Note: the PDK is modified. The flow below ran on IHP SG13G2 with a modified .lib file, in which the cells' delays, pin capacitances and power were randomly rescaled. The results are therefore not those of the original IHP SG13G2. The other PDK files (.lef, .gds, wire RC) are unchanged.

[src/rtl/fft_ctrl_pkg.sv]
// Shared types and constants for the SDF FFT stage control units.
package fft_ctrl_pkg;

  typedef enum logic [1:0] {IDLE, FILL, RUN, DRAIN} sdf_state_e;

  localparam int unsigned DEF_BF_HALF     = 2;
  localparam int unsigned DEF_FRAME_BEATS = 32;

  // Exact log2 of a power of two; used to pick the bf_en bit out of in_cnt.
  function automatic int unsigned log2_pow2(input int unsigned n);
    int unsigned r = 0;
    for (int unsigned i = n; i > 1; i = i >> 1) r++;
    return r;
  endfunction

endpackage

[src/rtl/mod_cnt.sv]
// Modulo-N up-counter with enable, async active-low clear and terminal-count flag.
module mod_cnt
  import fft_ctrl_pkg::*;
#(
  parameter int unsigned N = DEF_FRAME_BEATS
) (
  input  logic                 clk,
  input  logic                 rstn,
  input  logic                 en,
  output logic [$clog2(N)-1:0] cnt,
  output logic                 tc
);

  localparam int unsigned   W    = $clog2(N);
  localparam logic [W-1:0]  LAST = W'(N - 1);

  assign tc = (cnt == LAST);

  always_ff @(posedge clk or negedge rstn) begin
    if (!rstn)   cnt <= '0;
    else if (en) cnt <= tc ? '0 : cnt + 1'b1;
  end

endmodule

[src/rtl/cu_mod1_seq.sv]
// Sequencer for one SDF radix-2 butterfly stage: fill, run, drain control,
// butterfly mode, output valid, twiddle address and frame-done pulse.
module cu_mod1_seq
  import fft_ctrl_pkg::*;
#(
  parameter int unsigned BF_HALF     = DEF_BF_HALF,
  parameter int unsigned FRAME_BEATS = DEF_FRAME_BEATS
) (
  input  logic                           clk,
  input  logic                           rstn,
  input  logic                           valid,
  output logic                           shift_en,
  output logic                           bf_en,
  output logic                           valid_out,
  output logic [$clog2(FRAME_BEATS)-1:0] tw_addr,
  output logic                           frame_done,
  output logic                           busy
);

  localparam int unsigned   TW_W       = $clog2(FRAME_BEATS);
  localparam int unsigned   BF_LOG2    = log2_pow2(BF_HALF);
  localparam int unsigned   HW         = $clog2(BF_HALF + 1);
  localparam logic [HW-1:0] HALF_CNT   = HW'(BF_HALF);
  localparam logic [HW-1:0] DRAIN_LAST = HW'(BF_HALF - 1);

  sdf_state_e      state_q, state_d;
  logic [HW-1:0]   fill_q, fill_d;
  logic [HW-1:0]   drain_q, drain_d;
  logic [TW_W-1:0] in_cnt, out_cnt;
  logic            in_tc, out_tc;
  logic            in_zero_q;
  logic            drain_beat;

  mod_cnt #(.N(FRAME_BEATS)) u_in_cnt (
    .clk  (clk),
    .rstn (rstn),
    .en   (valid),
    .cnt  (in_cnt),
    .tc   (in_tc)
  );

  mod_cnt #(.N(FRAME_BEATS)) u_out_cnt (
    .clk  (clk),
    .rstn (rstn),
    .en   (valid_out),
    .cnt  (out_cnt),
    .tc   (out_tc)
  );

  // in_zero_q mirrors (in_cnt == 0): set when the accepted beat wraps the counter.
  always_ff @(posedge clk or negedge rstn) begin
    if (!rstn) begin
      state_q   <= IDLE;
      fill_q    <= '0;
      drain_q   <= '0;
      in_zero_q <= 1'b1;
    end else begin
      state_q <= state_d;
      fill_q  <= fill_d;
      drain_q <= drain_d;
      if (valid) in_zero_q <= in_tc;
    end
  end

  always_comb begin
    state_d    = state_q;
    fill_d     = fill_q;
    drain_d    = drain_q;
    drain_beat = (state_q == DRAIN);
    shift_en   = rstn & (valid | drain_beat);
    valid_out  = rstn & ((valid & (state_q == RUN)) | drain_beat);
    frame_done = valid_out & out_tc;

    unique case (state_q)
      IDLE: begin
        if (valid) begin
          fill_d  = HW'(1);
          state_d = (BF_HALF == 1) ? RUN : FILL;
        end
      end
      FILL: begin
        if (valid) begin
          fill_d = fill_q + 1'b1;
          if (fill_d == HALF_CNT) state_d = RUN;
        end
      end
      RUN: begin
        if (!valid && in_zero_q) begin
          state_d = DRAIN;
          drain_d = '0;
        end
      end
      DRAIN: begin
        // A fresh beat during drain pushes the old data out as a normal RUN beat.
        if (valid) begin
          state_d = RUN;
          drain_d = '0;
        end else if (drain_q == DRAIN_LAST) begin
          state_d = IDLE;
          drain_d = '0;
        end else begin
          drain_d = drain_q + 1'b1;
        end
      end
      default: state_d = IDLE;
    endcase
  end

  assign bf_en   = in_cnt[BF_LOG2];
  assign tw_addr = out_cnt;
  assign busy    = (state_q != IDLE);

endmodule

[config.mk]
export PLATFORM = ihp-sg13g2
export DESIGN_NAME = cu_mod1_seq
export DESIGN_NICKNAME = d
export VERILOG_FILES = /design/src/rtl/fft_ctrl_pkg.sv /design/src/rtl/mod_cnt.sv /design/src/rtl/cu_mod1_seq.sv
export SDC_FILE = /design/constraint.sdc
export NUM_CORES = 1
export LEC_CHECK = 0
export BUFFER_PORTS_ARGS = -buffer_cell sg13g2_buf_2
export CORE_AREA = 18 18 81 84
export DETAILED_ROUTE_END_ITERATION = 6
export DIE_AREA = 0 0 99 102
export LIB_FILES = /design/modified/sg13g2_stdcell_typ_1p20V_25C.lib
export PLACE_DENSITY = 0.57
export SKIP_LAST_GASP = 1
export SYNTH_ARGS = -nofsm -noshare
export SYNTH_HDL_FRONTEND = slang
export SYNTH_SLANG_ARGS = --single-unit
[constraint.sdc]
create_clock -name clk -period 1.35 [get_ports clk]
set_input_delay 0.135 -clock clk [delete_from_list [all_inputs] [get_ports clk]]
set_output_delay 0.135 -clock clk [all_outputs]
set_load 0.01 [all_outputs]
[ihp-sg13g2_excerpts/config.mk]
# Some lines of ihp-sg13g2/config.mk
# The design's config.mk overrides what is set with ?=.
export DONT_USE_CELLS += \
sg13g2_lgcp_1 \
sg13g2_sighold \
sg13g2_slgcp_1 \
sg13g2_dfrbp_2
export CORE_MARGIN ?= 17.5
export PLACE_DENSITY ?= 0.65
export MIN_ROUTING_LAYER    ?= Metal2
export MAX_ROUTING_LAYER    ?= Metal5
[ihp-sg13g2_excerpts/tech.lef]
# Some lines of ihp-sg13g2/lef/sg13g2_tech.lef
LAYER Metal2
  TYPE ROUTING ;
  DIRECTION VERTICAL ;
  PITCH 0.48 ;
  WIDTH 0.20 ;
END Metal2
LAYER Metal3
  TYPE ROUTING ;
  DIRECTION HORIZONTAL ;
  PITCH 0.42 ;
  WIDTH 0.20 ;
END Metal3
LAYER Metal4
  TYPE ROUTING ;
  DIRECTION VERTICAL ;
  PITCH 0.48 ;
  WIDTH 0.20 ;
END Metal4
LAYER Metal5
  TYPE ROUTING ;
  DIRECTION HORIZONTAL ;
  PITCH 0.42 ;
  WIDTH 0.20 ;
END Metal5
# Some lines of ihp-sg13g2/lef/sg13g2_stdcell.lef
SITE CoreSite
  CLASS CORE ;
  SIZE 0.48 BY 3.78 ;
END CoreSite
[ihp-sg13g2_excerpts/setRC.tcl]
# Some lines of ihp-sg13g2/setRC.tcl
# Resistance in kohm and capacitance in pF, per um of wire. Final timing uses extracted values instead.
set_layer_rc -layer Metal2 -resistance 2.53519E-03 -capacitance 1.69121E-04
set_layer_rc -layer Metal3 -resistance 1.54329E-03 -capacitance 1.82832E-04
set_layer_rc -layer Metal4 -resistance 6.31424E-04 -capacitance 1.66454E-04
set_layer_rc -layer Metal5 -resistance 6.84051E-04 -capacitance 8.57431E-05
set_wire_rc -signal -resistance 2.07259E-03 -capacitance 1.73072E-04
set_wire_rc -clock -resistance 2.48603E-03 -capacitance 1.44812E-04
[ihp-sg13g2_excerpts/modified/cells.lib]
/* modified .lib (not the original values) */
/* Excerpt of the modified library that the flow read. It holds, for a selection of cell families,
   the type with the most total area after synthesis of run 1. Some cells of the worst setup path
   after synthesis of run 1 are included. Some of that path's arcs have their delay table, with only
   the index points near the path's slews and loads. Further tables are examples, with their first
   few index points only. Everything else is left out. */
/* /design/modified/sg13g2_stdcell_typ_1p20V_25C.lib (modified) */
library (sg13g2_stdcell_typ_1p20V_25C) {
  delay_model : table_lookup;
  capacitive_load_unit (1,pf);
  leakage_power_unit : "1pW";
  time_unit : "1ns";
  voltage_unit : "1V";
  nom_voltage : 1.2;
  power_lut_template (POWER_7x7ds1) {
    variable_1 : input_transition_time;
    variable_2 : total_output_net_capacitance;
  }
  lu_table_template (TIMING_DELAY_7x7ds1) {
    variable_1 : input_net_transition;
    variable_2 : total_output_net_capacitance;
  }
  power_lut_template (passive_POWER_7x1ds1) {
    variable_1 : input_transition_time;
  }
  cell (sg13g2_a21oi_1) {
    area : 9.072;
    cell_leakage_power : 98.4502;
    pin (Y) {
      direction : "output";
      function : "!((A1*A2)+B1)";
      timing () {
        related_pin : "A1";
        timing_sense : negative_unate;
        timing_type : combinational;
        cell_rise (TIMING_DELAY_7x7ds1) {
          index_1 ("0.0186, 0.0966");
          index_2 ("0.001, 0.0234, 0.039");
          values ( \
            "0.0375282, 0.142962, 0.214989", \
            "0.0581182, 0.16893, 0.241295" \
          );
        }
      }
      internal_power () {
        related_pin : "B1";
        rise_power (POWER_7x7ds1) {
          index_1 ("0.0186, 0.0966, 0.174");
          index_2 ("0.001, 0.0234");
          values ( \
            "0.00187406, 0.00224798", \
            "0.00182439, 0.00204001", \
            "0.00195308, 0.00197604" \
          );
        }
      }
    }
    pin (A1) {
      direction : "input";
      capacitance : 0.00379754;
      rise_capacitance : 0.00376226;
      fall_capacitance : 0.00383282;
    }
    pin (A2) {
      direction : "input";
      capacitance : 0.00384236;
      rise_capacitance : 0.00390073;
      fall_capacitance : 0.00378398;
    }
    pin (B1) {
      direction : "input";
      capacitance : 0.00362665;
      rise_capacitance : 0.00371549;
      fall_capacitance : 0.00353782;
    }
  }
  cell (sg13g2_and3_1) {
    area : 12.7008;
    pin (X) {
      direction : "output";
      function : "(A*B*C)";
      timing () {
        related_pin : "C";
        timing_sense : positive_unate;
        timing_type : combinational;
        cell_rise (TIMING_DELAY_7x7ds1) {
          index_1 ("0.0186, 0.0966, 0.174");
          index_2 ("0.001, 0.0234, 0.039");
          values ( \
            "0.0803135, 0.139093, 0.173495", \
            "0.10296, 0.162249, 0.196575", \
            "0.119168, 0.179593, 0.214116" \
          );
        }
      }
    }
    pin (A) {
      direction : "input";
      capacitance : 0.00240893;
      rise_capacitance : 0.00240217;
      fall_capacitance : 0.00241569;
    }
    pin (B) {
      direction : "input";
      capacitance : 0.00238869;
      rise_capacitance : 0.0024287;
      fall_capacitance : 0.00234868;
    }
    pin (C) {
      direction : "input";
      capacitance : 0.00239636;
      rise_capacitance : 0.00244778;
      fall_capacitance : 0.00234493;
    }
  }
  cell (sg13g2_and4_1) {
    area : 14.5152;
    cell_leakage_power : 115.451;
    pin (X) {
      direction : "output";
      function : "(A*B*C*D)";
    }
    pin (A) {
      direction : "input";
      capacitance : 0.00225128;
      rise_capacitance : 0.00223858;
      fall_capacitance : 0.00226398;
    }
    pin (B) {
      direction : "input";
      capacitance : 0.002371;
      rise_capacitance : 0.00240375;
      fall_capacitance : 0.00233824;
    }
    pin (C) {
      direction : "input";
      capacitance : 0.00236663;
      rise_capacitance : 0.00240822;
      fall_capacitance : 0.00232504;
    }
    pin (D) {
      direction : "input";
      capacitance : 0.00237419;
      rise_capacitance : 0.00242475;
      fall_capacitance : 0.00232362;
    }
  }
  cell (sg13g2_buf_8) {
    area : 23.5872;
    cell_leakage_power : 803.52;
    pin (X) {
      direction : "output";
      function : "A";
      timing () {
        related_pin : "A";
        timing_sense : positive_unate;
        timing_type : combinational;
        cell_rise (TIMING_DELAY_7x7ds1) {
          index_1 ("0.0186, 0.0966");
          index_2 ("0.001, 0.1872");
          values ( \
            "0.0558704, 0.128711", \
            "0.0936785, 0.167695" \
          );
        }
      }
    }
    pin (A) {
      direction : "input";
      capacitance : 0.0113068;
      rise_capacitance : 0.0114957;
      fall_capacitance : 0.011118;
    }
  }
  cell (sg13g2_dfrbpq_1) {
    area : 48.9888;
    cell_leakage_power : 530.937;
    pin (Q) {
      direction : "output";
      function : "IQ";
      timing () {
        related_pin : "CLK";
        timing_sense : non_unate;
        timing_type : rising_edge;
        cell_rise (TIMING_DELAY_7x7ds1) {
          index_1 ("0.0186, 0.0966");
          index_2 ("0.001, 0.0234");
          values ( \
            "0.157875, 0.223772", \
            "0.195822, 0.262299" \
          );
        }
      }
    }
    pin (CLK) {
      direction : "input";
      capacitance : 0.0026035;
      rise_capacitance : 0.00279119;
      fall_capacitance : 0.00238453;
      internal_power () {
        rise_power (passive_POWER_7x1ds1) {
          index_1 ("0.0186, 0.0966, 0.174");
          values ( \
            "0.00950025, 0.00916803, 0.00919073" \
          );
        }
      }
    }
    pin (D) {
      direction : "input";
      capacitance : 0.00133444;
      rise_capacitance : 0.00132496;
      fall_capacitance : 0.00134394;
    }
    pin (RESET_B) {
      direction : "input";
      capacitance : 0.00478146;
      rise_capacitance : 0.00479079;
      fall_capacitance : 0.00477368;
    }
    ff (IQ,IQN) {
      clear : "RESET_B'";
      clocked_on : "CLK";
      next_state : "D";
    }
  }
  cell (sg13g2_inv_1) {
    area : 5.4432;
    cell_leakage_power : 45.3623;
    pin (Y) {
      direction : "output";
      function : "!(A)";
      timing () {
        related_pin : "A";
        timing_sense : negative_unate;
        timing_type : combinational;
        cell_rise (TIMING_DELAY_7x7ds1) {
          index_1 ("0.0186, 0.0966, 0.174");
          index_2 ("0.001, 0.0234, 0.039");
          values ( \
            "0.0129558, 0.053485, 0.0807263", \
            "0.025095, 0.0802488, 0.108575", \
            "0.0311594, 0.101449, 0.133079" \
          );
        }
      }
    }
    pin (A) {
      direction : "input";
      capacitance : 0.0031542;
      rise_capacitance : 0.00321112;
      fall_capacitance : 0.00309728;
    }
  }
  cell (sg13g2_mux2_1) {
    area : 18.144;
    cell_leakage_power : 234.022;
    pin (X) {
      direction : "output";
      function : "(!S*A0)+(S*A1)";
      timing () {
        related_pin : "A0";
        timing_sense : positive_unate;
        timing_type : combinational;
        cell_rise (TIMING_DELAY_7x7ds1) {
          index_1 ("0.0186, 0.0966");
          index_2 ("0.001, 0.0234");
          values ( \
            "0.0894269, 0.169364", \
            "0.129626, 0.209939" \
          );
        }
      }
    }
    pin (A0) {
      direction : "input";
      capacitance : 0.00342008;
      rise_capacitance : 0.0034723;
      fall_capacitance : 0.00336784;
    }
    pin (A1) {
      direction : "input";
      capacitance : 0.00354807;
      rise_capacitance : 0.00360009;
      fall_capacitance : 0.00349605;
    }
    pin (S) {
      direction : "input";
      capacitance : 0.00621188;
      rise_capacitance : 0.00626881;
      fall_capacitance : 0.00615496;
    }
  }
  cell (sg13g2_nand3_1) {
    area : 9.072;
    pin (Y) {
      direction : "output";
      function : "!(A*B*C)";
      timing () {
        related_pin : "A";
        timing_sense : negative_unate;
        timing_type : combinational;
        cell_fall (TIMING_DELAY_7x7ds1) {
          index_1 ("0.0186, 0.0966, 0.174");
          index_2 ("0.001, 0.0234, 0.039");
          values ( \
            "0.0294328, 0.120763, 0.183115", \
            "0.0465118, 0.145444, 0.208152", \
            "0.0573742, 0.16906, 0.233009" \
          );
        }
      }
    }
    pin (A) {
      direction : "input";
      capacitance : 0.00276458;
      rise_capacitance : 0.00279911;
      fall_capacitance : 0.00273005;
    }
    pin (B) {
      direction : "input";
      capacitance : 0.00288911;
      rise_capacitance : 0.00299031;
      fall_capacitance : 0.00278791;
    }
    pin (C) {
      direction : "input";
      capacitance : 0.00286;
      rise_capacitance : 0.00297624;
      fall_capacitance : 0.00274377;
    }
  }
  cell (sg13g2_nand3b_1) {
    area : 12.7008;
    cell_leakage_power : 200.441;
    pin (Y) {
      direction : "output";
      function : "!(!A_N*B*C)";
    }
    pin (A_N) {
      direction : "input";
      capacitance : 0.00213366;
      rise_capacitance : 0.00216242;
      fall_capacitance : 0.00210489;
    }
    pin (B) {
      direction : "input";
      capacitance : 0.00285417;
      rise_capacitance : 0.00295564;
      fall_capacitance : 0.00275268;
    }
    pin (C) {
      direction : "input";
      capacitance : 0.00287025;
      rise_capacitance : 0.0029867;
      fall_capacitance : 0.00275379;
    }
  }
  cell (sg13g2_nor2b_1) {
    area : 9.072;
    cell_leakage_power : 160.217;
    pin (Y) {
      direction : "output";
      function : "!(A+!B_N)";
    }
    pin (A) {
      direction : "input";
      capacitance : 0.00309889;
      rise_capacitance : 0.00317722;
      fall_capacitance : 0.00302055;
    }
    pin (B_N) {
      direction : "input";
      capacitance : 0.00240189;
      rise_capacitance : 0.0024339;
      fall_capacitance : 0.00236988;
    }
  }
  cell (sg13g2_nor3_2) {
    area : 16.3296;
    pin (Y) {
      direction : "output";
      function : "!(A+B+C)";
      timing () {
        related_pin : "C";
        timing_sense : negative_unate;
        timing_type : combinational;
        cell_rise (TIMING_DELAY_7x7ds1) {
          index_1 ("0.0186, 0.0966, 0.174");
          index_2 ("0.001, 0.0468, 0.078");
          values ( \
            "0.0407422, 0.223103, 0.343868", \
            "0.0611841, 0.248898, 0.370294", \
            "0.0737362, 0.275834, 0.39718" \
          );
        }
      }
    }
    pin (A) {
      direction : "input";
      capacitance : 0.00610527;
      rise_capacitance : 0.00603554;
      fall_capacitance : 0.006175;
    }
    pin (B) {
      direction : "input";
      capacitance : 0.00609691;
      rise_capacitance : 0.00609516;
      fall_capacitance : 0.00609865;
    }
    pin (C) {
      direction : "input";
      capacitance : 0.00590616;
      rise_capacitance : 0.00608774;
      fall_capacitance : 0.00572457;
    }
  }
  cell (sg13g2_o21ai_1) {
    area : 9.072;
    cell_leakage_power : 138.038;
    pin (Y) {
      direction : "output";
      function : "!((A1+A2)*B1)";
      timing () {
        related_pin : "A1";
        timing_sense : negative_unate;
        timing_type : combinational;
        cell_rise (TIMING_DELAY_7x7ds1) {
          index_1 ("0.0186, 0.0966, 0.174");
          index_2 ("0.001, 0.0234");
          values ( \
            "0.05481, 0.183374", \
            "0.0781856, 0.209946", \
            "0.0933849, 0.232687" \
          );
        }
      }
    }
    pin (A1) {
      direction : "input";
      capacitance : 0.00340527;
      rise_capacitance : 0.00349882;
      fall_capacitance : 0.00331171;
    }
    pin (A2) {
      direction : "input";
      capacitance : 0.00337401;
      rise_capacitance : 0.00356282;
      fall_capacitance : 0.0031852;
    }
    pin (B1) {
      direction : "input";
      capacitance : 0.00324173;
      rise_capacitance : 0.00333262;
      fall_capacitance : 0.00315084;
    }
  }
  cell (sg13g2_or2_2) {
    area : 10.8864;
    cell_leakage_power : 253.86;
    pin (X) {
      direction : "output";
      function : "(A+B)";
      timing () {
        related_pin : "A";
        timing_sense : positive_unate;
        timing_type : combinational;
        cell_rise (TIMING_DELAY_7x7ds1) {
          index_1 ("0.0186, 0.0966, 0.174");
          index_2 ("0.001, 0.0468");
          values ( \
            "0.0519304, 0.107786", \
            "0.0843352, 0.14079", \
            "0.106472, 0.164598" \
          );
        }
      }
    }
    pin (A) {
      direction : "input";
      capacitance : 0.00267714;
      rise_capacitance : 0.00266436;
      fall_capacitance : 0.00268992;
    }
    pin (B) {
      direction : "input";
      capacitance : 0.00248916;
      rise_capacitance : 0.00254627;
      fall_capacitance : 0.00243203;
    }
  }
  cell (sg13g2_xor2_1) {
    area : 14.5152;
    cell_leakage_power : 166.335;
    pin (X) {
      direction : "output";
      function : "(A^B)";
      timing () {
        related_pin : "A";
        timing_sense : non_unate;
        timing_type : combinational;
        cell_rise (TIMING_DELAY_7x7ds1) {
          index_1 ("0.0186, 0.0966, 0.174");
          index_2 ("0.001, 0.0234, 0.039");
          values ( \
            "0.0393466, 0.127747, 0.188292", \
            "0.0585175, 0.149924, 0.210666", \
            "0.0702495, 0.168592, 0.229843" \
          );
        }
      }
      internal_power () {
        related_pin : "B";
        rise_power (POWER_7x7ds1) {
          index_1 ("0.0186, 0.0966");
          index_2 ("0.001, 0.0234, 0.039");
          values ( \
            "0.00682783, 0.00642551, 0.00621752", \
            "0.00615823, 0.00610489, 0.00597051" \
          );
        }
      }
    }
    pin (A) {
      direction : "input";
      capacitance : 0.00563036;
      rise_capacitance : 0.00569738;
      fall_capacitance : 0.00556334;
    }
    pin (B) {
      direction : "input";
      capacitance : 0.0050329;
      rise_capacitance : 0.00511243;
      fall_capacitance : 0.00495336;
    }
  }
}
# results with the modified .lib
## Word level (Yosys, flattened, before mapping)

Cells that the tools add are included.

- $lt $le $gt $ge: 0
- Multiplexer cells: 15
- Shifts and indexed selects: 0
- Bitwise operators: 6
- Eq/ne operators: 12
- Divide/modulo/power cells: 0
- Reduce and logical (&&, ||, !) cells: 9
- Add/sub/neg operators: 4
- Multiply operators: 0

Operators by type and width:

| operator | count |
|---|---|
| $mux 2 | 10 |
| $add 5x1->5 const B | 2 |
| $eq 5x5->1 const B | 2 |
| $mux 5 | 2 |
| $pmux 2 s2 | 2 |
| $pmux 2 s4 | 1 |
| $eq 2x2->1 const B | 3 |
| $ne 2x2->1 const B | 3 |
| $reduce_bool 2->1 | 3 |
| $reduce_and 5->1 | 1 |
| $add 2x1->2 const B | 2 |
| $and 1x1->1 | 4 |
| $eq 2x1->1 const B | 2 |
| $ne 3x2->1 const B | 1 |
| $reduce_and 3->1 | 1 |
| $logic_not 2->1 | 1 |
| $ne 2x1->1 const B | 1 |
| $or 1x1->1 | 2 |
| $reduce_and 2->1 | 1 |
| $logic_and 1x1->1 | 1 |
| $logic_not 1->1 | 1 |

- Bits of input ports: 3
- Bits in latches: 0
- RAM bits: 0
- Bits in read-only memories: 0
- Logic and storage cells: 52
- Register bits: 17
- Memories: 0

## Depth between registers and ports, before layout

Gate-level depths: netlist of run 1.

- Depth in word-level cells: 5
- Depth in mapped cells: 4
- Gate-level depth less buffers: 3

## Hierarchy

A second synthesis of run 1 with hierarchy kept.

- Cells, all modules: 78
- Area total of the unflattened synthesis: 1453.3 µm²

Modules (own cells, without submodules):

| module | cells each | times used | area each (µm²) |
|---|---|---|---|
| mod_cnt | 18 | 2 | 386.5 |
| cu_mod1_seq | 42 | 1 | 680.4 |

## Least setup slack after synthesis of run 1

Ideal clock, no wire load.

- Path kind: flip-flop to output port
- From: register u_out_cnt.cnt[1]
- To: output port frame_done
- Data arrival time: 0.507 ns
- Buffers on the path: 0
- Setup slack: 0.708 ns
- Cell stages (with the launch flop): 4
- Path through: dfrbpq_1 nand3_1 nor3_2 and3_1

- Cells in the longest elaborated chain, start to end: 2

RTL lines:

| item | RTL line | source |
|---|---|---|
| start: declaration | mod_cnt.sv:10 | `output logic [$clog2(N)-1:0] cnt,` |
| start signal: assignment | mod_cnt.sv:21 | `else if (en) cnt <= tc ? '0 : cnt + 1'b1;` |
| $eq 5x5->1 | mod_cnt.sv:17 | `assign tc = (cnt == LAST);` |
| $and 1x1->1 | cu_mod1_seq.sv:72 | `frame_done = valid_out & out_tc;` |
| end: declaration | cu_mod1_seq.sv:16 | `output logic frame_done,` |

No other way between the ends.

## Worst setup path after layout of run 1

- From: register state_q[1]
- To: output port shift_en

- Cells in the longest elaborated chain, start to end: 3

RTL lines:

| item | RTL line | source |
|---|---|---|
| start: declaration | cu_mod1_seq.sv:26 | `sdf_state_e state_q, state_d;` |
| start signal: assignment | cu_mod1_seq.sv:58 | `state_q <= state_d;` |
| $eq 2x2->1 | cu_mod1_seq.sv:69 | `drain_beat = (state_q == DRAIN);` |
| $or 1x1->1 | cu_mod1_seq.sv:70 | `shift_en = rstn & (valid \| drain_beat);` |
| $and 1x1->1 | cu_mod1_seq.sv:70 |  |
| end: declaration | cu_mod1_seq.sv:12 | `output logic shift_en,` |

No other way between the ends.

## The excerpt's cells in the synthesized netlist of run 1

Cells by type:

| cell type | count | area (µm²) |
|---|---|---|
| dfrbpq_1 | 17 | 832.8 |
| xor2_1 | 6 | 87.1 |
| a21oi_1 | 7 | 63.5 |
| buf_8 | 2 | 47.2 |
| nand3b_1 | 3 | 38.1 |
| o21ai_1 | 4 | 36.3 |
| inv_1 | 5 | 27.2 |
| nor2b_1 | 3 | 27.2 |
| mux2_1 | 1 | 18.1 |
| nand3_1 | 2 | 18.1 |
| nor3_2 | 1 | 16.3 |
| and4_1 | 1 | 14.5 |
| and3_1 | 1 | 12.7 |
| or2_2 | 1 | 10.9 |
| other types (14) | 25 | 272.2 |
| total | 79 | 1522.3 |

## Cell delays on the worst setup path before layout of run 1

Ideal clock, no wire load.

- Path kind: flip-flop to output port
- Clock arrival at the launching flip-flop: 0.0000 ns

Arcs:

| cell type | timing arc | transitions | slew at the input (ns) | load capacitance (pF) | cell delay (ns) | output arrival (ns) |
|---|---|---|---|---|---|---|
| dfrbpq_1 | CLK -> Q | rise -> rise | 0.0000 | 0.0213 | 0.2084 | 0.2084 |
| nand3_1 | A -> Y | rise -> fall | 0.0960 | 0.0114 | 0.0923 | 0.3007 |
| nor3_2 | C -> Y | fall -> rise | 0.0837 | 0.0075 | 0.0842 | 0.3849 |
| and3_1 | C -> X | rise -> rise | 0.0810 | 0.0100 | 0.1222 | 0.5071 |

- Data arrival time: 0.5071 ns
- Required time: 1.2150 ns
- Setup slack: 0.7079 ns

# results with the modified .lib
==> results of run 1 <==
stage by stage:
step                      instance area (sq um)   util  std cells  power (mW)  setup slack (ns)
after floorplan                            1520      -         79        1.26             0.708
after global placement                     1620  0.404         95        1.40             0.485
after detailed placement                   1620  0.404         95        1.41             0.487
after CTS                                  1690  0.421        103        1.60             0.338
after global routing                       1690  0.421        103        1.69             0.244
final                                      1690  0.421        103        1.58             0.350
report_power, final:
| part | internal, mW | total, mW | switching [mW] |
|---|---|---|---|
| Clock | 0.0707 | 0.190 | 0.119 |
| Combinational | 0.180 | 0.411 | 0.231 |
| Sequential | 0.840 | 0.981 | 0.141 |
| Total | 1.09 | 1.58 | 0.491 |
worst min-delay path: stages:
cell     delay, ns
buf_2         0.07
nand3_1       0.03
xnor2_1       0.03
final cells by class:
class / count / area [sq um] / share of cell area
flip-flops and latches: 17 / 833 / 0.494
multi-input cells: 54 / 601 / 0.356
repair buffers: 19 / 160 / 0.0946
clock buffers: 8 / 67.1 / 0.0398
inverters: 5 / 27.2 / 0.0161
metal layers:
| layer | wire [microns] | vias to the layer above |
|---|---|---|
| Metal1 | - | 323 |
| Metal2 | 1260 | 294 |
| Metal3 | 1070 | 4 |
| Metal4 | 26 | 0 |
| Metal5 | 0 | - |
sequential cells by signal (all words and copies together) (netlist names):
signal / count
u_in_cnt.cnt: 5
u_out_cnt.cnt: 5
drain_q: 2
fill_q: 2
state_q: 2
in_zero_q: 1
layout by cell type, fill, tap and decap left out, drive strengths merged:
cell type  synthesis  final
nand3              2      2
a21o               1      1
nor2b              4      4
or2                2      2
buf                3     27
a221oi             1      1
inv                5      5
and3               1      1
nor4               1      1
nand2b             1      1
and4               1      1
dfrbpq            17     17
and2               1      1
o21ai              4      4
xor2               6      6
mux2               1      1
xnor2              4      4
nand3b             3      3
a21oi              7      7
nor3               4      4
nor2               4      4
nand2              6      6
cells by family after synthesis:
logic type                count (synthesis)  synth area share
xor gates and xnor gates                 10            0.0954
AOI/OAI and AO/OA                        13            0.0834
buffers and inverters                     8            0.0584
DFF                                      17             0.547
and+or+nand+nor                          30             0.204
muxes                                     1            0.0119
worst paths after layout:
check	start	end
worst max-delay path	state_q[1]	shift_en
worst min-delay path	valid	u_in_cnt.cnt[2]
worst max register to register	state_q[1]	drain_q[0]
worst min register to register	u_in_cnt.cnt[3]	u_in_cnt.cnt[3]
max in group asynchronous	rstn	u_out_cnt.cnt[1]
min in group asynchronous	rstn	drain_q[1]
==> impl_metrics.py, run 1 <==
metrics = {
    "run_status": {
        "status": "completed",
    },
    "pwr": {
        "p_leak_nw": 183,
        "peakVddDrop_v": 0.00338,
        "power_per_cell_area_nw_per_um2": 938,
    },
    "route": {
        "routed_wl_mm": 2.36,
        "drt_iter0_drc": 39,
        "drt-wirelength-per-cell_microns": 22.9,
        "remaining_drc_errors": 0,
        "antenna_left": 0,
        "dr_total_vias": 621,
        "drtPass1Iterations": 4,
        "vias_per_cell": 6.03,
    },
    "grt": {
        "grt_use_metal4": 0,
        "first_global_vias": 639,
        "grt_pass1_wl_mm": 3.98,
        "track_usage": 0.0373,
        "gr-max-usage-layer": "Metal2",
        "grt_util_metal3": 0.0624,
        "grt-ovfl-total": 0,
        "grt_use_metal2": 0.0893,
        "grt_max_degree": 9,
        "antenna_found_initial": 0,
    },
    "setup_path": {
        "critical_path_arrival_ns": 0.86,
        "rrSetupSlack_ns": 0.59,
        "end_kind": "primary output",
        "cp_top_family": "buffers and inverters",
        "cp_num_buf_inv": 2,
        "critPathMaxStageDelay_ns": 0.25,
        "startpoint_type": "flip-flop",
        "slowest_stage": "dfrbpq_1",
        "cp.depth": 4,
        "worstPathCellList": "buf_1, a21oi_1, nor2b_1, buf_2",
        "worst-r2r-cell-count": 4,
        "path_class": "reg2out",
        "cp.required_ns": 1.22,
        "path_max_fanout": 8,
    },
    "sta": {
        "drv_fanout": 0,
        "post-route-period-util": 0.741,
        "period_needed_ns": 1.00,
        "drv_slew": 0,
        "grt_setup_unrepaired": "no",
        "hold_ws_ns": 0.106,
        "finalHoldViolCount": 0,
        "slew_headroom": 0.917,
        "finClkSkew_ns": 0.00983,
        "setup_viol": 0,
        "worst_pin_slew_ns": 0.208,
        "fmax_ghz": 1.00,
        "setup_tns_ns": 0,
    },
    "hold_path": {
        "hold_class": "in2reg",
        "whs_path_depth": 3,
    },
    "finish": {
        "layout-drive-gt1-share": 0.233,
        "antenna_cells": 0,
        "fillerInstances": 245,
        "syn2layout_area_growth_pct": 10.8,
        "fin_nets": 105,
    },
    "clocking": {
        "clock_path_buffers": 2,
        "h-tree-depth": 2,
        "cts_tree": "built",
        "post_cts_resize_count": 0,
        "ctsHoldBuffers": 0,
        "clk_latency_ns": 0.20,
        "cts_buffers": 5,
        "cts_root_buf": "buf_2",
        "numClockSinks": 17,
        "post-cts-setup-buffers": 0,
        "cts.clk_slew.worst_paths_ns": 0.05,
    },
    "placement": {
        "gp_congestion": 0.455,
        "dpl.hpwl_mm": 1.81,
        "port_buffers": 12,
    },
    "logic_synthesis": {
        "ys.flop_type": "dfrbpq_1",
        "ys_warn_count": 1,
        "ys_top_cells_by_area": "dfrbpq_1 55%, xor2_1 5.7%, a21oi_1 4.2%",
        "yosys.area.top_type": "dfrbpq_1",
        "synth_seq_cells": 17,
        "synth.top_cell.area_share": 0.547,
        "syn_avg_cell_area_sq_um": 19.3,
        "seq_area_frac_synth": 0.547,
        "netlist_area_sq_um": 1520,
        "yosysMostFrequentCell": "dfrbpq_1",
        "syn_nets": 82,
        "syn_inst": 79,
        "synth_common_cells": "17 x dfrbpq_1, 7 x a21oi_1, 6 x xor2_1, 5 x inv_1, 5 x nand2_1",
        "ys_types": 28,
    },
    "die": {
        "die_w_microns": 99,
        "core_sq_um": 4010,
        "dieHeight_microns": 102,
        "die-area_sq_um": 10100,
        "rows": 17,
        "nWellTaps": 0,
        "ios": 13,
        "initial_core_util": 0.380,
    },
    "job": {
        "maxCapViolations": 0,
    },
}
No activity file was read; power rests on OpenSTA's default activity.
==> run 2: changes to the inputs <==
--- a/config.mk
+++ b/config.mk
@@ -10,7 +10,7 @@
 export DETAILED_ROUTE_END_ITERATION = 6
 export DIE_AREA = 0 0 99 102
 export LIB_FILES = /design/modified/sg13g2_stdcell_typ_1p20V_25C.lib
-export PLACE_DENSITY = 0.57
+export PLACE_DENSITY = 0.59
 export SKIP_LAST_GASP = 1
 export SYNTH_ARGS = -nofsm -noshare
 export SYNTH_HDL_FRONTEND = slang
==> constraint.sdc (replaced) <==
create_clock -name clk -period 0.82 [get_ports clk]
set_input_delay 0.082 -clock clk [delete_from_list [all_inputs] [get_ports clk]]
set_output_delay 0.082 -clock clk [all_outputs]
set_load 0.01 [all_outputs]
# results with the modified .lib
==> impl_metrics.py, run 2 (synthesis results as in run 1) <==
metrics = {
    "sta": {
        "period_needed_ns": 0.844,
        "slew_headroom": 0.914,
        "finClkSkew_ns": 0.00527,
        "post-route-period-util": 1.03,
        "finalHoldViolCount": 0,
        "drv_slew": 0,
        "worst_pin_slew_ns": 0.215,
        "setup_ws_ns": -0.0242,
        "fmax_ghz": 1.18,
        "setup_viol": 1,
        "drv_fanout": 0,
        "grt_setup_unrepaired": "yes",
    },
    "job": {
        "maxCapViolations": 0,
    },
    "route": {
        "vias_per_cell": 5.63,
        "antenna_left": 0,
        "drtPass1Iterations": 4,
        "routed_wl_mm": 2.40,
        "remaining_drc_errors": 0,
        "dr_total_vias": 636,
        "drt-wirelength-per-cell_microns": 21.2,
        "drt_iter0_drc": 26,
    },
    "finish": {
        "antenna_cells": 0,
        "fillerInstances": 251,
        "instances_no_fill": 113,
        "fin_util": 0.452,
        "final_cell_mix": "17 x buf_2, 17 x buf_1, 12 x dfrbpq_1, 7 x a21oi_1, 6 x xor2_1",
        "fin_nets": 115,
        "layout-drive-gt1-share": 0.292,
        "reg_top3": "u_in_cnt.cnt (5), u_out_cnt.cnt (5)",
        "syn2layout_area_growth_pct": 19.1,
    },
    "die": {
        "die-area_sq_um": 10100,
        "initial_core_util": 0.380,
        "die_w_microns": 99,
        "core_sq_um": 4010,
        "ios": 13,
        "dieHeight_microns": 102,
        "nWellTaps": 0,
        "rows": 17,
    },
    "pwr": {
        "power_frac_clock": 0.114,
        "switching_share": 0.307,
        "combPwrFrac": 0.301,
        "peakVddDrop_v": 0.00445,
        "p_int_mw": 1.89,
        "power_per_cell_area_nw_per_um2": 1510,
        "seqPwrFrac": 0.585,
        "power.switching_mw": 0.840,
        "p_leak_nw": 174,
    },
    "clocking": {
        "cts_root_buf": "buf_2",
        "clk_latency_ns": 0.20,
        "h-tree-depth": 2,
        "numClockSinks": 17,
        "cts.clk_slew.worst_paths_ns": 0.06,
        "cts_buffers": 5,
        "ctsHoldBuffers": 0,
        "cts_tree": "built",
        "clock_path_buffers": 2,
    },
    "setup_path": {
        "worstPathCellList": "nand2_2, nor3_2, and3_1, buf_2",
        "end_kind": "primary output",
        "critical_path_arrival_ns": 0.76,
        "cp.required_ns": 0.74,
        "critPathMaxStageDelay_ns": 0.21,
        "path_max_fanout": 5,
        "slowest_stage": "dfrbpq_2",
        "startpoint_type": "flip-flop",
        "path_class": "reg2out",
    },
    "grt": {
        "grt-ovfl-total": 0,
        "grt_pass1_wl_mm": 3.87,
        "first_global_vias": 659,
        "antenna_found_initial": 0,
        "track_usage": 0.0368,
        "grt_max_degree": 9,
    },
    "placement": {
        "place_inst": 94,
        "dpl.hpwl_mm": 1.66,
        "port_buffers": 12,
        "gp_congestion": 0.455,
    },
    "hold_path": {
        "hold_class": "in2reg",
    },
    "run_status": {
        "status": "complete, but fails checks",
        "violations": "setup timing",
    },
}
run 2: cell types whose count changed in the layout (fill, tap and decap cells not counted):
cell      change
buf_1         +7
buf_4         +1
buf_8         +2
dfrbpq_1      -5
dfrbpq_2      +5
nor2_1        -1
nor2_2        +1
run 2: worst max-delay path: cells and delay by family (launching register included):
kind                   cells  cell delay (ns)
buffers and inverters      1             0.08
and+or+nand+nor            3             0.27
DFF                        1             0.21
run 2: final timing paths:
path                             startpoint               end  slack (ns)  cells after the start
setup / recovery                 state_q[1]        frame_done       -0.02                      4
hold / removal                        valid   u_in_cnt.cnt[0]        0.04                      2
setup reg to reg           u_out_cnt.cnt[2]  u_out_cnt.cnt[4]        0.10                      5
hold reg to reg             u_in_cnt.cnt[3]   u_in_cnt.cnt[3]        0.26                      1
max in group asynchronous              rstn  u_out_cnt.cnt[4]        0.42                      2
min in group asynchronous              rstn        state_q[0]        0.11                      1
run 2: final cells by class:
cell class	instances	area, sq um	area share
Inverter	5	27.2	0.0150
Timing Repair Buffer	29	272	0.150
Clock buffer	8	67.1	0.0370
Multi-Input combinational cell	54	604	0.333
Sequential cell	17	842	0.464
run 2: repair_timing:
item                       4_1_cts  5_1_grt
gates resized for setup          6        4
setup endpoints to repair        4        4
setup buffers                    7        4
pin swaps                        3        3
run 2: metrics by stage:
stage / area, sq um / power (mW) / setup TNS (ns) / worst slack (ns) / hold WS [ns]
finish: 1810 / 2.73 / -0.0242 / -0.0242 / 0.0435
global route: 1810 / 2.93 / -0.169 / -0.0948 / 0.0223
CTS: 1760 / 2.69 / -0.0653 / -0.0345 / 0.0338
detailed placement: 1630 / 2.30 / 0 / 0.115 / 0.249
global placement: 1630 / 2.27 / 0 / 0.116 / 0.246
floorplan: 1520 / 2.08 / 0 / 0.213 / 0.180
run 2: power groups by stage:
stage / combinational, mW / sequential (mW) / clock, mW
floorplan: 0.484 / 1.59 / 0
global placement: 0.665 / 1.61 / 0
detailed placement: 0.690 / 1.61 / 0
CTS: 0.779 / 1.59 / 0.329
global route: 0.935 / 1.62 / 0.374
finish: 0.823 / 1.60 / 0.312
run 2: per-layer routing:
metal,routed length (microns),vias to the layer above,track usage
Metal5,0,-,0
Metal3,1110,0,0.0628
Metal1,-,343,-
Metal4,0,0,0
Metal2,1290,293,0.0865
==> run 3: changes to the inputs <==
--- a/config.mk
+++ b/config.mk
@@ -5,12 +5,13 @@
 export SDC_FILE = /design/constraint.sdc
 export NUM_CORES = 1
 export LEC_CHECK = 0
+export ABC_AREA = 1
 export BUFFER_PORTS_ARGS = -buffer_cell sg13g2_buf_2
 export CORE_AREA = 18 18 81 84
 export DETAILED_ROUTE_END_ITERATION = 6
 export DIE_AREA = 0 0 99 102
 export LIB_FILES = /design/modified/sg13g2_stdcell_typ_1p20V_25C.lib
-export PLACE_DENSITY = 0.59
+export PLACE_DENSITY = 0.57
 export SKIP_LAST_GASP = 1
 export SYNTH_ARGS = -nofsm -noshare
 export SYNTH_HDL_FRONTEND = slang
==> constraint.sdc (replaced) <==
create_clock -name clk -period 0.8 [get_ports clk]
set_input_delay 0.08 -clock clk [delete_from_list [all_inputs] [get_ports clk]]
set_output_delay 0.08 -clock clk [all_outputs]
set_load 0.01 [all_outputs]
# results with the modified .lib
==> impl_metrics.py, run 3 <==
metrics = {
    "clocking": {
        "numClockSinks": 17,
        "cts_tree": "built",
        "clock_path_buffers": 2,
        "ctsHoldBuffers": 0,
        "cts.clk_slew.worst_paths_ns": 0.06,
        "cts_root_buf": "buf_2",
        "clk_latency_ns": 0.20,
        "cts_buffers": 5,
        "h-tree-depth": 2,
    },
    "setup_path": {
        "worst-r2r-cell-count": 8,
        "slowest_stage": "dfrbpq_2",
        "path_class": "reg2out",
        "critPathMaxStageDelay_ns": 0.21,
        "critical_path.most_common_cell": "inv_4",
        "path_max_fanout": 3,
        "end_kind": "primary output",
        "cp.required_ns": 0.72,
        "worstPathCellList": "inv_4, nand2_2, nand3_1, buf_2, inv_4, buf_8",
        "worstSetupEndpoint": "valid_out",
        "cp-startpoint": "state_q[0]",
        "critical_path_arrival_ns": 0.74,
        "rrSetupSlack_ns": 0.01,
        "r2r-end": "u_out_cnt.cnt[2]",
        "r2r_start": "state_q[0]",
        "startpoint_type": "flip-flop",
    },
    "die": {
        "die-area_sq_um": 10100,
        "ios": 13,
        "dieHeight_microns": 102,
        "die_w_microns": 99,
        "initial_core_util": 0.376,
        "rows": 17,
        "core_sq_um": 4010,
        "nWellTaps": 0,
    },
    "finish": {
        "design_area_sq_um": 1840,
        "layout-drive-gt1-share": 0.264,
        "syn2layout_area_growth_pct": 22.0,
        "fin_nets": 131,
        "layout_commonest_cell": "buf_2",
        "final_cell_mix": "20 x buf_2, 18 x nand2_1, 16 x inv_1, 14 x buf_1, 12 x dfrbpq_1",
        "antenna_cells": 0,
        "reg_top3": "u_in_cnt.cnt (5), u_out_cnt.cnt (5)",
    },
    "route": {
        "wl_metal2_mm": 1.50,
        "dr_total_vias": 646,
        "vias_per_cell": 5.01,
        "antenna_left": 0,
        "drtPass1Iterations": 2,
        "remaining_drc_errors": 0,
        "routed-wl-metal3_microns": 937,
        "drt_iter0_drc": 33,
        "drt-wirelength-per-cell_microns": 19.3,
        "metal4_length_microns": 54,
        "routed_wl_mm": 2.50,
    },
    "sta": {
        "slew_headroom": 0.959,
        "worst_pin_slew_ns": 0.102,
        "drv_slew": 0,
        "finalHoldViolCount": 0,
        "drv_fanout": 0,
        "grt_setup_unrepaired": "yes",
        "post-route-period-util": 1.02,
        "setup_viol": 2,
        "finClkSkew_ns": 0.00748,
        "period_needed_ns": 0.815,
        "setup_ws_ns": -0.0151,
        "fmax_ghz": 1.23,
    },
    "grt": {
        "antenna_found_initial": 0,
        "first_global_vias": 679,
        "grt_pass1_wl_mm": 4.02,
        "grt_max_degree": 9,
        "track_usage": 0.0388,
        "grt-ovfl-total": 0,
    },
    "placement": {
        "postPlaceCellArea_sq_um": 1660,
        "gp_congestion": 0.450,
        "dpl.hpwl_mm": 1.73,
        "port_buffers": 12,
    },
    "run_status": {
        "status": "complete, but fails checks",
        "violations": "setup timing",
    },
    "job": {
        "maxCapViolations": 0,
    },
    "logic_synthesis": {
        "ys.flop_type": "dfrbpq_1",
        "ys_top_cells_by_area": "dfrbpq_1 55%, nand2_1 8.7%, xnor2_1 8.7%",
        "seq_area_frac_synth": 0.552,
        "synth.top_cell.area_share": 0.552,
        "syn_inst": 94,
        "yosys.area.top_type": "dfrbpq_1",
        "syn_avg_cell_area_sq_um": 16.1,
        "synth_seq_cells": 17,
        "synth_common_cells": "18 x nand2_1, 17 x dfrbpq_1, 16 x inv_1, 9 x xnor2_1",
        "ys_warn_count": 1,
        "ys_types": 17,
        "yosysMostFrequentCell": "nand2_1",
        "netlist_area_sq_um": 1510,
        "syn_nets": 97,
    },
    "pwr": {
        "power_per_cell_area_nw_per_um2": 1570,
        "p_leak_nw": 172,
        "power_mw": 2.88,
        "peakVddDrop_v": 0.00872,
    },
    "hold_path": {
        "hold_class": "in2reg",
    },
}
-- run 3: cell families (layout without fill, tap and decap cells) --
logic type / after synthesis / after routing / synth area share
buffers and inverters: 20 / 55 / 0.0889
AO/OA/AOI/OAI: 9 / 9 / 0.0541
AND/OR/NAND/NOR: 38 / 38 / 0.209
flip-flops: 17 / 17 / 0.552
XOR/XNOR: 10 / 10 / 0.0962
-- run 3: area by class of cell --
cell class / count / area, sq um
Sequential cell: 17 / 842
Timing Repair Buffer: 28 / 263
Multi-Input combinational cell: 57 / 550
Clock buffer: 8 / 67.1
Fill cell: 249 / 2170
Inverter: 19 / 120
-- run 3: worst min path at each step --
stage                                from              end  slack (ns)  cells after the start
after CTS                           valid  u_in_cnt.cnt[0]        0.05                      2
after detailed placement  u_in_cnt.cnt[3]  u_in_cnt.cnt[3]        0.25                      1
after global placement    u_in_cnt.cnt[3]  u_in_cnt.cnt[3]        0.25                      1
after global routing                valid  u_in_cnt.cnt[0]        0.04                      2
final                               valid  u_in_cnt.cnt[0]        0.07                      2
after floorplan                     valid  u_in_cnt.cnt[0]        0.14                      1
-- run 3: timing repair --
item / 4_1_cts / 5_1_grt
setup buffers: 11 / 1
gates resized for setup: 8 / 0
setup endpoints to repair: 3 / 7
pin swaps: 3 / 0
-- run 3: per-layer routing --
layer,vias up,GRT usage,share of wire
Metal1,369,-,-
Metal3,9,0.0576,0.38
Metal5,-,0,0
Metal2,268,0.102,0.60
Metal4,0,0,0.022
-- run 3: worst max-delay path: cells and delay by family, from the launching register on --
family                 cells  cell delay (ns)
buffers and inverters      4             0.22
AND/OR/NAND/NOR            2             0.11
flip-flops                 1             0.21
-- run 3: report_power, final --
part / switching, mW / internal [mW]
combinational: 0.565 / 0.369
sequential: 0.171 / 1.46
clock: 0.202 / 0.119
-- run 3: stage by stage --
step	setup TNS, ns	util	cells	hold slack [ns]	setup slack (ns)
global route	-0.306	0.459	129	0.0353	-0.0901
floorplan	0	-	94	0.143	0.142
CTS	-0.0652	0.459	129	0.0521	-0.0244
finish	-0.0184	0.459	129	0.0676	-0.0151
detailed placement	0	0.414	110	0.250	0.0344
global placement	0	0.414	110	0.249	0.0626
